--- src/rtl/igbt_flt_mon_pkg.sv ---
// Shared types and constants for the IGBT driver fault monitor.
// Channel indices follow the H-bridge switch numbering K_1..K_4.
package igbt_pkg;

  localparam int NCH   = 4;
  localparam int CH_K1 = 0;
  localparam int CH_K2 = 1;
  localparam int CH_K3 = 2;
  localparam int CH_K4 = 3;

  typedef enum logic [2:0] {
    ST_IDLE  = 3'd0,
    ST_PULSE = 3'd1,
    ST_WAIT  = 3'd2,
    ST_CHECK = 3'd3,
    ST_DONE  = 3'd4
  } state_t;

  // Width of a counter that must hold 0..n-1 (at least one bit).
  function automatic int cnt_w(input int n);
    return (n > 1) ? $clog2(n) : 1;
  endfunction

endpackage

--- src/rtl/igbt_flt_mon_filt.sv ---
// One driver fault line: 2-FF synchroniser followed by a consecutive-sample glitch filter.
// o_flt_lvl is the filtered fault level (1 = fault); o_flt_nxt is the level being loaded this cycle.
module flt_filt
  import igbt_pkg::*;
#(
  parameter int FILT_CYC = 20
) (
  input  logic clk,
  input  logic rstn,
  input  logic i_flt_n,
  output logic o_flt_lvl,
  output logic o_flt_nxt
);

  localparam int CW = cnt_w(FILT_CYC);

  logic          r_sync1;
  logic          r_sync2;
  logic          r_lvl;
  logic [CW-1:0] r_cnt;
  logic          w_smp;
  logic          w_flip;

  assign w_smp  = ~r_sync2;
  assign w_flip = (w_smp != r_lvl) && (r_cnt == CW'(FILT_CYC - 1));

  always_ff @(posedge clk or negedge rstn) begin
    if (!rstn) begin
      r_sync1 <= 1'b1;
      r_sync2 <= 1'b1;
      r_lvl   <= 1'b0;
      r_cnt   <= '0;
    end else begin
      r_sync1 <= i_flt_n;
      r_sync2 <= r_sync1;
      if (w_smp == r_lvl) begin
        r_cnt <= '0;
      end else if (w_flip) begin
        r_lvl <= w_smp;
        r_cnt <= '0;
      end else begin
        r_cnt <= r_cnt + 1'b1;
      end
    end
  end

  // Exposing the incoming level lets the latch set on the same edge the filter flips.
  assign o_flt_lvl = r_lvl;
  assign o_flt_nxt = w_flip ? w_smp : r_lvl;

endmodule

--- src/rtl/igbt_flt_mon.sv ---
// Driver fault front end: filters the four fault lines, latches per-switch faults and runs
// the chkflt -> igbt_rst pulse/wait/check retry loop ending in a one-clock chkflt_over.
module igbt_flt_mon
  import igbt_pkg::*;
#(
  parameter int FILT_CYC      = 20,
  parameter int RST_PULSE_CYC = 500,
  parameter int RST_WAIT_CYC  = 1000,
  parameter int RETRY_MAX     = 3
) (
  input  logic           clk,
  input  logic           rstn,
  input  logic [NCH-1:0] drv_flt_n,
  input  logic           chkflt,
  output logic           fault1,
  output logic           fault2,
  output logic           fault3,
  output logic           fault4,
  output logic           fault,
  output logic [NCH-1:0] igbt_rst,
  output logic           chkflt_over,
  output state_t         dbg_state
);

  localparam int CMAX = (RST_PULSE_CYC > RST_WAIT_CYC) ? RST_PULSE_CYC : RST_WAIT_CYC;
  localparam int CW   = cnt_w(CMAX);
  localparam int RW   = $clog2(RETRY_MAX + 1);

  logic [NCH-1:0] w_flt_lvl;
  logic [NCH-1:0] w_flt_nxt;
  logic [NCH-1:0] r_latch;
  logic [NCH-1:0] w_latch_nxt;
  logic [NCH-1:0] w_clr;
  logic [NCH-1:0] w_remaining;
  logic           r_chk;
  logic           r_chk_prev;
  logic           w_chk_rise;
  state_t         r_state;
  state_t         w_state_nxt;
  logic [CW-1:0]  r_cnt;
  logic [CW-1:0]  w_cnt_nxt;
  logic [RW-1:0]  r_retry;
  logic [RW-1:0]  w_retry_nxt;
  logic [NCH-1:0] r_mask;
  logic [NCH-1:0] w_mask_nxt;
  logic [NCH-1:0] r_igbt_rst;
  logic           r_over;
  logic           r_fault;

  for (genvar g = 0; g < NCH; g++) begin : g_ch
    flt_filt #(.FILT_CYC(FILT_CYC)) u_filt (
      .clk       (clk),
      .rstn      (rstn),
      .i_flt_n   (drv_flt_n[g]),
      .o_flt_lvl (w_flt_lvl[g]),
      .o_flt_nxt (w_flt_nxt[g])
    );
  end

  // Request/ack: a rising edge on chkflt seen in IDLE is the request; chkflt_over is a
  // single-clock acknowledge when the sequence ends. Edges while busy are dropped, not queued.
  assign w_chk_rise  = r_chk & ~r_chk_prev;
  assign w_clr       = (r_state == ST_CHECK) ? ~w_flt_lvl : '0;
  assign w_remaining = r_latch & w_flt_lvl & r_mask;
  assign w_latch_nxt = (r_latch & ~w_clr) | w_flt_nxt;

  always_comb begin
    w_state_nxt = r_state;
    w_cnt_nxt   = r_cnt;
    w_retry_nxt = r_retry;
    w_mask_nxt  = r_mask;
    case (r_state)
      ST_IDLE: begin
        if (w_chk_rise) begin
          if (r_latch == '0) begin
            w_state_nxt = ST_DONE;
          end else begin
            w_mask_nxt  = r_latch;
            w_retry_nxt = RW'(1);
            w_cnt_nxt   = '0;
            w_state_nxt = ST_PULSE;
          end
        end
      end
      ST_PULSE: begin
        if (r_cnt == CW'(RST_PULSE_CYC - 1)) begin
          w_cnt_nxt   = '0;
          w_state_nxt = ST_WAIT;
        end else begin
          w_cnt_nxt = r_cnt + 1'b1;
        end
      end
      ST_WAIT: begin
        if (r_cnt == CW'(RST_WAIT_CYC - 1)) begin
          w_cnt_nxt   = '0;
          w_state_nxt = ST_CHECK;
        end else begin
          w_cnt_nxt = r_cnt + 1'b1;
        end
      end
      ST_CHECK: begin
        // Only switches still failing from the original mask are retried.
        if ((w_remaining == '0) || (r_retry == RW'(RETRY_MAX))) begin
          w_state_nxt = ST_DONE;
        end else begin
          w_mask_nxt  = w_remaining;
          w_retry_nxt = r_retry + 1'b1;
          w_cnt_nxt   = '0;
          w_state_nxt = ST_PULSE;
        end
      end
      ST_DONE:  w_state_nxt = ST_IDLE;
      default:  w_state_nxt = ST_IDLE;
    endcase
  end

  always_ff @(posedge clk or negedge rstn) begin
    if (!rstn) begin
      r_chk      <= 1'b0;
      r_chk_prev <= 1'b0;
      r_latch    <= '0;
      r_state    <= ST_IDLE;
      r_cnt      <= '0;
      r_retry    <= '0;
      r_mask     <= '0;
      r_igbt_rst <= '0;
      r_over     <= 1'b0;
      r_fault    <= 1'b0;
    end else begin
      r_chk      <= chkflt;
      r_chk_prev <= r_chk;
      r_latch    <= w_latch_nxt;
      r_state    <= w_state_nxt;
      r_cnt      <= w_cnt_nxt;
      r_retry    <= w_retry_nxt;
      r_mask     <= w_mask_nxt;
      r_igbt_rst <= (w_state_nxt == ST_PULSE) ? w_mask_nxt : '0;
      r_over     <= (w_state_nxt == ST_DONE);
      r_fault    <= |w_latch_nxt;
    end
  end

  assign fault1      = r_latch[CH_K1];
  assign fault2      = r_latch[CH_K2];
  assign fault3      = r_latch[CH_K3];
  assign fault4      = r_latch[CH_K4];
  assign fault       = r_fault;
  assign igbt_rst    = r_igbt_rst;
  assign chkflt_over = r_over;
  assign dbg_state   = r_state;

endmodule

--- config.mk ---
export PLATFORM = asap7
export DESIGN_NAME = igbt_flt_mon
export DESIGN_NICKNAME = d
export VERILOG_FILES = /design/src/rtl/igbt_flt_mon_pkg.sv /design/src/rtl/igbt_flt_mon_filt.sv /design/src/rtl/igbt_flt_mon.sv
export SDC_FILE = /design/constraint.sdc
export NUM_CORES = 1
export LEC_CHECK = 0
export CORE_MARGIN = 1.2
export CORE_UTILIZATION = 40
export CORNER = BC
export CTS_CLUSTER_DIAMETER = 8
export DETAILED_ROUTE_END_ITERATION = 8
export DONT_BUFFER_PORTS = 1
export PLACE_DENSITY = 0.54
export SYNTH_ARGS = -nofsm -noshare
export SYNTH_HDL_FRONTEND = slang
export SYNTH_SLANG_ARGS = --single-unit
--- constraint.sdc ---
# times in ps, capacitances in fF
create_clock -name clk -period 590 [get_ports clk]
set_input_delay 29.5 -clock clk [delete_from_list [all_inputs] [get_ports clk]]
set_output_delay 29.5 -clock clk [all_outputs]
set_load 5 [all_outputs]
==> results of run 1 <==
-- power breakdown --
group          switching [mW]  internal [mW]
Clock                  0.0532         0.0564
Combinational          0.0124        0.00978
Sequential            0.00528          0.101
Total                  0.0708          0.167
-- cell usage after synthesis, types with 5 or more instances --
master	count	area [sq um]
NAND2x1	10	0.8748
AND2x2	25	2.187
AND3x1	11	0.9623
OR3x1	15	1.312
NOR2x1	5	0.4374
OR4x1	5	0.5103
DFFASRHQNx1	62	23.50
XNOR2x2	8	1.283
OAI21x1	6	0.6998
AO21x1	12	1.050
INVx1	53	2.318
OA21x2	18	1.837
XOR2x2	7	1.123
AND4x1	6	0.6124
-- final cells by class --
cell class              count  area (sq um)
clock buffers              14         1.487
fillers                   588         55.97
inverters                  55         2.464
multi-input cells         160         16.85
flip-flops and latches     62         23.50
well taps                  76         2.216
tie cells                  62         2.712
repair buffers             16         1.166
-- layout by cell type (no fill, tap or decap), types with 4 or more instances in the layout --
master       instances
OAI22x1              4
TIEHIx1             62
NOR2x1               5
OR3x1               15
AND3x1              11
OAI21x1              6
XNOR2x2              8
OA21x2              18
OA211x2              4
XOR2x2               7
OR4x1                5
OR5x1                4
BUFx2               26
AO21x1              12
AND4x1               6
NAND2x1             10
INVx1               53
DFFASRHQNx1         62
AND2x2              25
-- worst paths after layout --
check | start | endpoint | slack (ps) | cells after the start
max in group asynchronous | rstn | g_ch[2].u_filt.r_sync1$_DFF_PN1_ | 485 | 1
worst max register to register | chkflt_over$_DFF_PN0_ | r_cnt[7]$_DFFE_PN0P_ | 328 | 6
min in group asynchronous | rstn | dbg_state[0]$_DFF_PN0_ | 26 | 1
worst min register to register | g_ch[3].u_filt.r_sync1$_DFF_PN1_ | g_ch[3].u_filt.r_sync2$_DFF_PN1_ | 30 | 1
worst max-delay path | chkflt_over$_DFF_PN0_ | r_cnt[7]$_DFFE_PN0P_ | 328 | 6
worst min-delay path | drv_flt_n[1] | g_ch[1].u_filt.r_sync1$_DFF_PN1_ | 4 | 3
-- kinds of logic after synthesis --
kind of cell | synth area share
simple gates | 0.1966
buf+inv | 0.06857
other cells | 0.001008
flops | 0.5418
xor+xnor | 0.05546
compound gates | 0.1365
-- per-layer routing --
| metal | global-route usage | up-vias | part of all wire |
|---|---|---|---|
| M6 | 0 | 0 | 0 |
| M4 | 0.02637 | 18 | 0.079 |
| M7 | 0 | - | 0 |
| M5 | 0.01645 | 0 | 0.024 |
| M3 | 0.09561 | 99 | 0.47 |
| M2 | 0.1229 | 1510 | 0.43 |
| M1 | - | 1033 | - |
-- sequential cells by signal, indices dropped and copies added (netlist names), 4 cells and up --
register               cells
r_cnt                     10
g_ch.u_filt.r_sync1        4
g_ch.u_filt.r_sync2        4
g_ch.u_filt.r_cnt         20
igbt_rst                   4
r_latch                    4
g_ch.u_filt.o_flt_lvl      4
r_mask                     4
-- worst max-delay path, cell delays in order (launching register included) --
cell and delay (ps):
DFFASRHQNx1 58, INVx1 41, OR3x2 41, OA211x2 36
OR4x1 31, XOR2x2 25, AND2x4 13
-- what timing repair did --
item / in CTS / in global routing
hold buffers: 16 / 0
hold endpoints to repair: 67 / 0
endpoints found under the setup margin: 0 / 0
setup buffers: 0 / 0
-- through the flow --
step                cells  area (sq um)  worst slack (ps)  power (mW)
floorplan             343         46.04             351.3      0.1249
global route          445         50.40             321.6      0.2473
global placement      415         47.75             333.4      0.1260
finish                445         50.40             327.6      0.2380
detailed placement    415         47.75             331.4      0.1261
CTS                   445         50.40             327.6      0.2403
==> metrics.cfg, run 1 <==
[outcome]
status = complete, no violations

[grt]
grt_use_total = 0.05282
grt_pass1_wl_mm = 1.111
grt_pass1_vias = 2402
grt_start_max_net_pins = 63
overflow = 0

[placed_design]
port_buffers = 0
gp_congestion = 0.5184
place_hpwl_um = 475.6

[power]
power_density_nw_per_um2 = 4721
ir_worst_vdd_v = 0.001690
p_leak_nw = 23.52

[critical_path]
crit_type = reg -> reg
endpoint_kind = flip-flop
cp.required_ps = 622
cp_max_fo = 10
critPathArrivalTime_ps = 294
startpoint_type = flip-flop

[timing]
setup_viol = 0
fin_worst_skew_ps = 3.722
final_max_slew_viol_count = 0
hold_viol_final = 0
final.period_utilization = 0.4447
worstMarginPinSlew_ps = 210.0
period_minus_slack_ps = 262.4
grt_setup_unrepaired = false
max-slew-margin-rel = 0.3437
fin_setup_tns_ps = 0
fmax_ghz = 3.811
whs_ps = 4.271

[routing]
final_antenna_net_count = 0
wl_um = 674
wire_per_inst_um = 1.515
drt_iter0_drc = 79
drc = 0
vias = 2660
vias_per_cell = 5.978
wl_m3_um = 317
m4WireLength_um = 53
wirelength_m2_um = 287
dr.pass1.iters = 3

[synth]
avgSynthCellArea_sq_um = 0.1538
synthArstFlopShare = 1.000
yosysSeqAreaShare = 0.5418
yosys_warnings = 1
synthCells = 282
ys_dominant_reg_cell = DFFASRHQNx1
syn_area_sq_um = 43.38
synth-seq-cells = 62
synth_cell_type_count = 34

[finish]
finalNetCount = 373
area_growth_syn_to_layout_pct = 16.20
utilization = 0.4738
drive_above_1_share = 0.2927
antenna_cells = 0

[cts]
cts_max_level = 3
clockRootBuffer = BUFx2
clk_latency_ps = 45
cts_sinks = 62
cts_buffers = 9
clk_path_buf_depth = 2
clk_pin_slew_ps = 22
cts-resized-gates = 0
cts_tree = done

[die]
die-width_um = 12.81
core_area_sq_um = 106.4
pin_count = 20
die_y_um = 12.81
rows = 38
initial_core_util = 0.4078
die_area_sq_um = 164.2

[hold_path]
hold_path.class = in -> reg

[flow_run]
cap_violations = 0

Note: power is estimated with default switching activity, not from simulation.
==> run 2, diff against run 1 <==
- ABC_AREA: default -> 1
- clock period: 590 -> 260 ps (I/O delays scaled with it)
==> run 2 against run 1 <==
Die area increased by 6.7%. Worst hold slack better by 4.2 ps. Clock power grew to 2.6 times the previous value. Worst setup slack lost 280 ps. Synthesized area is 8.2% higher.
==> metrics.cfg, run 2 <==
[die]
die-width_um = 13.23
core_area_sq_um = 113.2
pin_count = 20
die_y_um = 13.23
rows = 39
initial_core_util = 0.4149
die_area_sq_um = 175.1

[power]
p_int_uw = 413.6
p_switching_uw = 167.6
ir_worst_vdd_v = 0.003392
power_frac_clock = 0.489
power.total_uw = 581.2
power_frac_comb = 0.093
p_sw_frac = 0.2884
power_frac_seq = 0.418
power_density_nw_per_um2 = 10510
p_leak_nw = 25.14

[timing]
grt_setup_unrepaired = false
final.period_utilization = 0.8076
max-slew-margin-rel = 0.3234
fmax_ghz = 4.762
period_minus_slack_ps = 210.0
final_max_slew_viol_count = 0
fin_setup_tns_ps = 0
fin_worst_skew_ps = 3.162
worstMarginPinSlew_ps = 216.5
hold_viol_final = 0
setup_viol = 0

[synth]
synth_area_leaders = DFFASRHQNx1, NAND2x1, NOR2x1
avgSynthCellArea_sq_um = 0.1463
synth_cell_type_count = 28
synth_top_area_frac = 0.5006
yosysSeqAreaShare = 0.5006
synthArstFlopShare = 1.000
ys_top_cells_by_count = DFFASRHQNx1, INVx1, NAND2x1
yosys.area.top_type = DFFASRHQNx1
syn_area_sq_um = 46.95
yosysMostFrequentCell = DFFASRHQNx1
synthCells = 321
synth-seq-cells = 62
yosys_warnings = 1
ys_dominant_reg_cell = DFFASRHQNx1

[grt]
grt_start_max_net_pins = 63
grt_use_total = 0.05331
grt_pass1_wl_mm = 1.219
grt_pass1_vias = 2667
overflow = 0

[finish]
layout_top_registers = g_ch.u_filt.r_cnt (20), r_cnt (10)
drive_above_1_share = 0.2243
finalNetCount = 422
antenna_cells = 0
largest_reg_flops = 20
regMostFlops = g_ch.u_filt.r_cnt
seq_area_sq_um = 23.50
stdcell_area_sq_um = 55.27
area_growth_syn_to_layout_pct = 17.73
multi_input_area_sq_um = 20.38
final_cell_mix = DFFASRHQNx1, TIEHIx1, INVx1, NAND2x1, NOR2x1
fill_cells = 634

[cts]
clockRootBuffer = BUFx4
cts-resized-gates = 0
clk_path_buf_depth = 2
clk_latency_ps = 46
cts_tree = done
cts_sinks = 62
clk_pin_slew_ps = 15
cts_buffers = 9
cts_max_level = 3

[routing]
vias = 2811
m4WireLength_um = 47
drc = 0
wire_per_inst_um = 1.435
vias_per_cell = 5.656
wirelength_m2_um = 318
drt_iter0_drc = 73
dr.pass1.iters = 4
final_antenna_net_count = 0
wl_m3_um = 331
wl_um = 713

[critical_path]
critPathArrivalTime_ps = 250
path_buf_inv = 1
slowest_stage = DFFASRHQNx1
max_stage_delay_ps = 56
crit_type = reg -> reg
worst_path_most_repeated_cell = OAI21x1
cp_max_fo = 10
endpoint_kind = flip-flop
startpoint_type = flip-flop
crit_family = simple AND/OR/NAND/NOR gates
cp.required_ps = 300
crit_chain = INVx3 > AND3x4 > AND2x4 > OAI21x1 > NAND3x2 > OAI21x1
rrSetupSlack_ps = 50

[placed_design]
port_buffers = 0
gp_congestion = 0.5170
dpl-instance-area_sq_um = 51.61
place_hpwl_um = 496.6

[hold_path]
hold_path.class = in -> async

[flow_run]
cap_violations = 0

[outcome]
status = complete, no violations

[run 2: cell types whose count changed in the layout (fill, tap and decap cells not counted), sizes merged, moves of 6 or more]
cell	before	now
NAND2	10	39
NOR2	5	32
OAI21	6	22
OR3	18	4
BUF	30	42
AND2	26	16
AND3	12	21
NAND3	0	9
OA21	18	9
AO21	12	6
OR4	6	0
[run 2: layer usage]
layer  share of wire  up-vias  GRT usage
M7                 0        -          0
M1                 -     1123          -
M5             0.020        2    0.01651
M6                 0        2          0
M2              0.45     1580     0.1269
M3              0.46       88    0.09644
M4             0.066       16    0.02341
[run 2: worst reg2reg max path: stages, from the launching register on]
cell and delay (ps):
DFFASRHQNx1 56, INVx3 18, AND3x4 27, AND2x4 16, OAI21x1 28, NAND3x2 46, OAI21x1 13
[run 2: path summary, 6_finish.rpt]
path	start	to	depth (start not counted)
max in group asynchronous	rstn	g_ch[2].u_filt.r_sync2$_DFF_PN1_	1
min in group clk	drv_flt_n[1]	g_ch[1].u_filt.r_sync1$_DFF_PN1_	5
min reg2reg	g_ch[2].u_filt.r_sync1$_DFF_PN1_	g_ch[2].u_filt.r_sync2$_DFF_PN1_	1
max reg2reg	dbg_state[0]$_DFF_PN0_	r_cnt[7]$_DFFE_PN0P_	6
min	rstn	g_ch[0].u_filt.r_cnt[3]$_DFF_PN0_	1
max	dbg_state[0]$_DFF_PN0_	r_cnt[7]$_DFFE_PN0P_	6
[run 2: layout make-up]
class,instances,area share
well taps,78,0.04115
tie cells,62,0.04906
repair buffers,27,0.03587
multi-input cells,194,0.3688
clock buffers,15,0.03192
flip-flops and latches,62,0.4252
inverters,59,0.04801
[run 2: what timing repair did]
action,in CTS,in global routing
endpoints found under the hold margin,67,1
hold buffers,25,1
setup buffers,0,0
[run 2: stage by stage]
stage	setup slack (ps)	util	std cells	hold slack, ps
after CTS	51.58	0.4878	496	0.007133
after global routing	40.83	0.4885	497	10.25
after global placement	55.61	0.4561	456	-1.791
after detailed placement	52.44	0.4561	456	-1.572
final	50.02	0.4885	497	8.426
after floorplan	65.93	-	382	-12.79
[run 2: power by group through the flow]
stage | clock network [mW] | logic, mW | registers, mW
2_1_floorplan | 0 | 0.0358 | 0.248
3_3_place_gp | 0 | 0.0381 | 0.248
3_5_place_dp | 0 | 0.0382 | 0.249
4_1_cts | 0.288 | 0.0537 | 0.243
5_1_grt | 0.300 | 0.0578 | 0.243
6_report | 0.284 | 0.0540 | 0.243
[run 2: logic make-up after synthesis]
logic type | share of synthesized area
AND/OR/NAND/NOR | 0.2658
buffers and inverters | 0.06429
flip-flops | 0.5006
AO/OA/AOI/OAI | 0.1171
XOR/XNOR | 0.05124
other | 0.0009317
==> run 3, diff against run 2 <==
- PLACE_DENSITY: 0.54 -> 0.56
- clock period: 260 -> 180 ps (I/O delays scaled with it)
==> run 3 against run 2 <==
Design area up 9.3%. Die area unchanged. Non-clock buffer count up 46. Clock skew down 0.32 ps. Worst hold slack worse by 8.3 ps. The flow now finishes with violations (setup timing). Fmax up 15%. Final cell count up 9.7%. Critical path depth unchanged. Critical endpoint is now igbt_rst[2]$_DFF_PN0_.
==> metrics.cfg, run 3 (synthesized netlist as in run 2, its figures left out) <==
[finish]
drive_above_1_share = 0.3191
stdcell_area_sq_um = 60.42
regMostFlops = g_ch.u_filt.r_cnt
area_growth_syn_to_layout_pct = 28.69
final_cell_mix = DFFASRHQNx1, TIEHIx1, INVx1, BUFx3, NAND2x1
antenna_cells = 0
finalNetCount = 470
fill_cells = 619
layout_top_registers = g_ch.u_filt.r_cnt (20), r_cnt (10)
largest_reg_flops = 20

[timing]
period_minus_slack_ps = 183.3
grt_setup_unrepaired = true
worstMarginPinSlew_ps = 221.6
final.period_utilization = 1.018
max-slew-margin-rel = 0.3074
fin_ws_ps = -3.265
fin_setup_tns_ps = -8.656
final_max_slew_viol_count = 0
fin_worst_skew_ps = 2.842
setup_viol = 8
fmax_ghz = 5.457
hold_viol_final = 0

[cts]
clk_pin_slew_ps = 15
cts_buffers = 9
cts_tree = done
clk_latency_ps = 46
cts_max_level = 3
clk_path_buf_depth = 2
clockRootBuffer = BUFx4
cts_sinks = 62

[routing]
wire_per_inst_um = 1.413
vias_per_cell = 5.499
drc = 0
final_antenna_net_count = 0
dr.pass1.iters = 3
drt_iter0_drc = 87
vias = 2997
wl_um = 770

[die]
pin_count = 20
core_area_sq_um = 113.2
initial_core_util = 0.4149
rows = 39
die-width_um = 13.23
die_y_um = 13.23
die_area_sq_um = 175.1

[critical_path]
cp_max_fo = 5
crit_chain = INVx1 > OR3x1 > AOI21x1 > NOR2x2 > AND2x4 > AOI21x1
crit_type = reg -> reg
max_stage_delay_ps = 54
path_buf_inv = 1
endpoint_kind = flip-flop
critPathArrivalTime_ps = 215
critPathLaunch = chkflt_over$_DFF_PN0_
slowest_stage = DFFASRHQNx1
worst_path_most_repeated_cell = AOI21x1
rr_startpoint = chkflt_over$_DFF_PN0_
cp.required_ps = 211
crit_family = simple AND/OR/NAND/NOR gates
startpoint_type = flip-flop

[outcome]
status = complete, but fails checks
failed_checks = setup timing

[grt]
overflow = 0
busiest_layer = M2
grt_start_max_net_pins = 63
grt_pass1_wl_mm = 1.283
grt_pass1_vias = 2848
m3_usage = 0.1060
grt_use_total = 0.05659
grt_util_m4 = 0.01739
use_m2 = 0.1321

[power]
p_leak_nw = 32.91
ir_worst_vdd_v = 0.005386
power_density_nw_per_um2 = 14440
power.total_uw = 872.3

[flow_run]
cap_violations = 0

[placed_design]
place_hpwl_um = 524.8
gp_congestion = 0.5177
dpl-instance-area_sq_um = 55.08
port_buffers = 0

[hold_path]
hold_path.class = in -> async

==> run 3: cell count changes in the layout (fill, tap and decap cells not counted), sizes merged <==
| cell | before | now |
|---|---|---|
| BUF | 42 | 86 |
| INV | 59 | 61 |
| NAND2 | 39 | 40 |
| NAND3 | 9 | 10 |
==> run 3: worst paths after layout <==
path	end	slack (ps)	cells after the start
max	igbt_rst[2]$_DFF_PN0_	-3	6
min	g_ch[0].u_filt.r_cnt[1]$_DFF_PN0_	0.1	1
max reg2reg	igbt_rst[2]$_DFF_PN0_	-3	6
min reg2reg	g_ch[0].u_filt.r_sync2$_DFF_PN1_	30	1
max in group asynchronous	g_ch[1].u_filt.r_sync1$_DFF_PN1_	92	1
min in group clk	g_ch[3].u_filt.r_sync1$_DFF_PN1_	8	5
==> run 3: layer usage <==
layer	routed length [um]	vias to the layer above
M1	-	1222
M2	329	1671
M3	383	86
M4	37	18
M5	19	0
M6	0	0
M7	0	-
==> run 3: power breakdown <==
group / switching [mW] / internal (mW) / total, mW
clock network: 0.187 / 0.248 / 0.435
logic: 0.0526 / 0.0355 / 0.0881
registers: 0.0135 / 0.336 / 0.349
total: 0.253 / 0.619 / 0.872
==> run 3: timing repair <==
item | 4_1_cts | 5_1_grt
hold buffers | 26 | 0
endpoints found under the setup margin | 11 | 19
pin swaps | 2 | 12
endpoints found under the hold margin | 67 | 0
gates cloned | 1 | 1
setup buffers | 1 | 8
resized for setup | 2 | 7
==> run 3: per-stage QoR <==
step	instances	hold slack [ps]	utilization	setup slack, ps
2_1_floorplan	382	-16.79	-	-11.83
3_3_place_gp	493	-5.719	0.4868	1.426
3_5_place_dp	493	-5.195	0.4868	-0.1705
4_1_cts	536	6.339	0.5224	-1.145
5_1_grt	545	5.084	0.5340	-6.565
6_report	545	0.1477	0.5340	-3.265
==> run 3: layout make-up <==
type                            count  area (sq um)  share of cell area
Clock buffer                       13         1.735             0.02872
Tie cell                           62         2.712             0.04488
Timing Repair Buffer               73         6.182              0.1023
Clock inverter                      2        0.1458            0.002413
Inverter                           59         2.697             0.04464
Tap cell                           78         2.274             0.03764
Sequential cell                    62         23.50              0.3890
Multi-Input combinational cell    196         21.17              0.3504
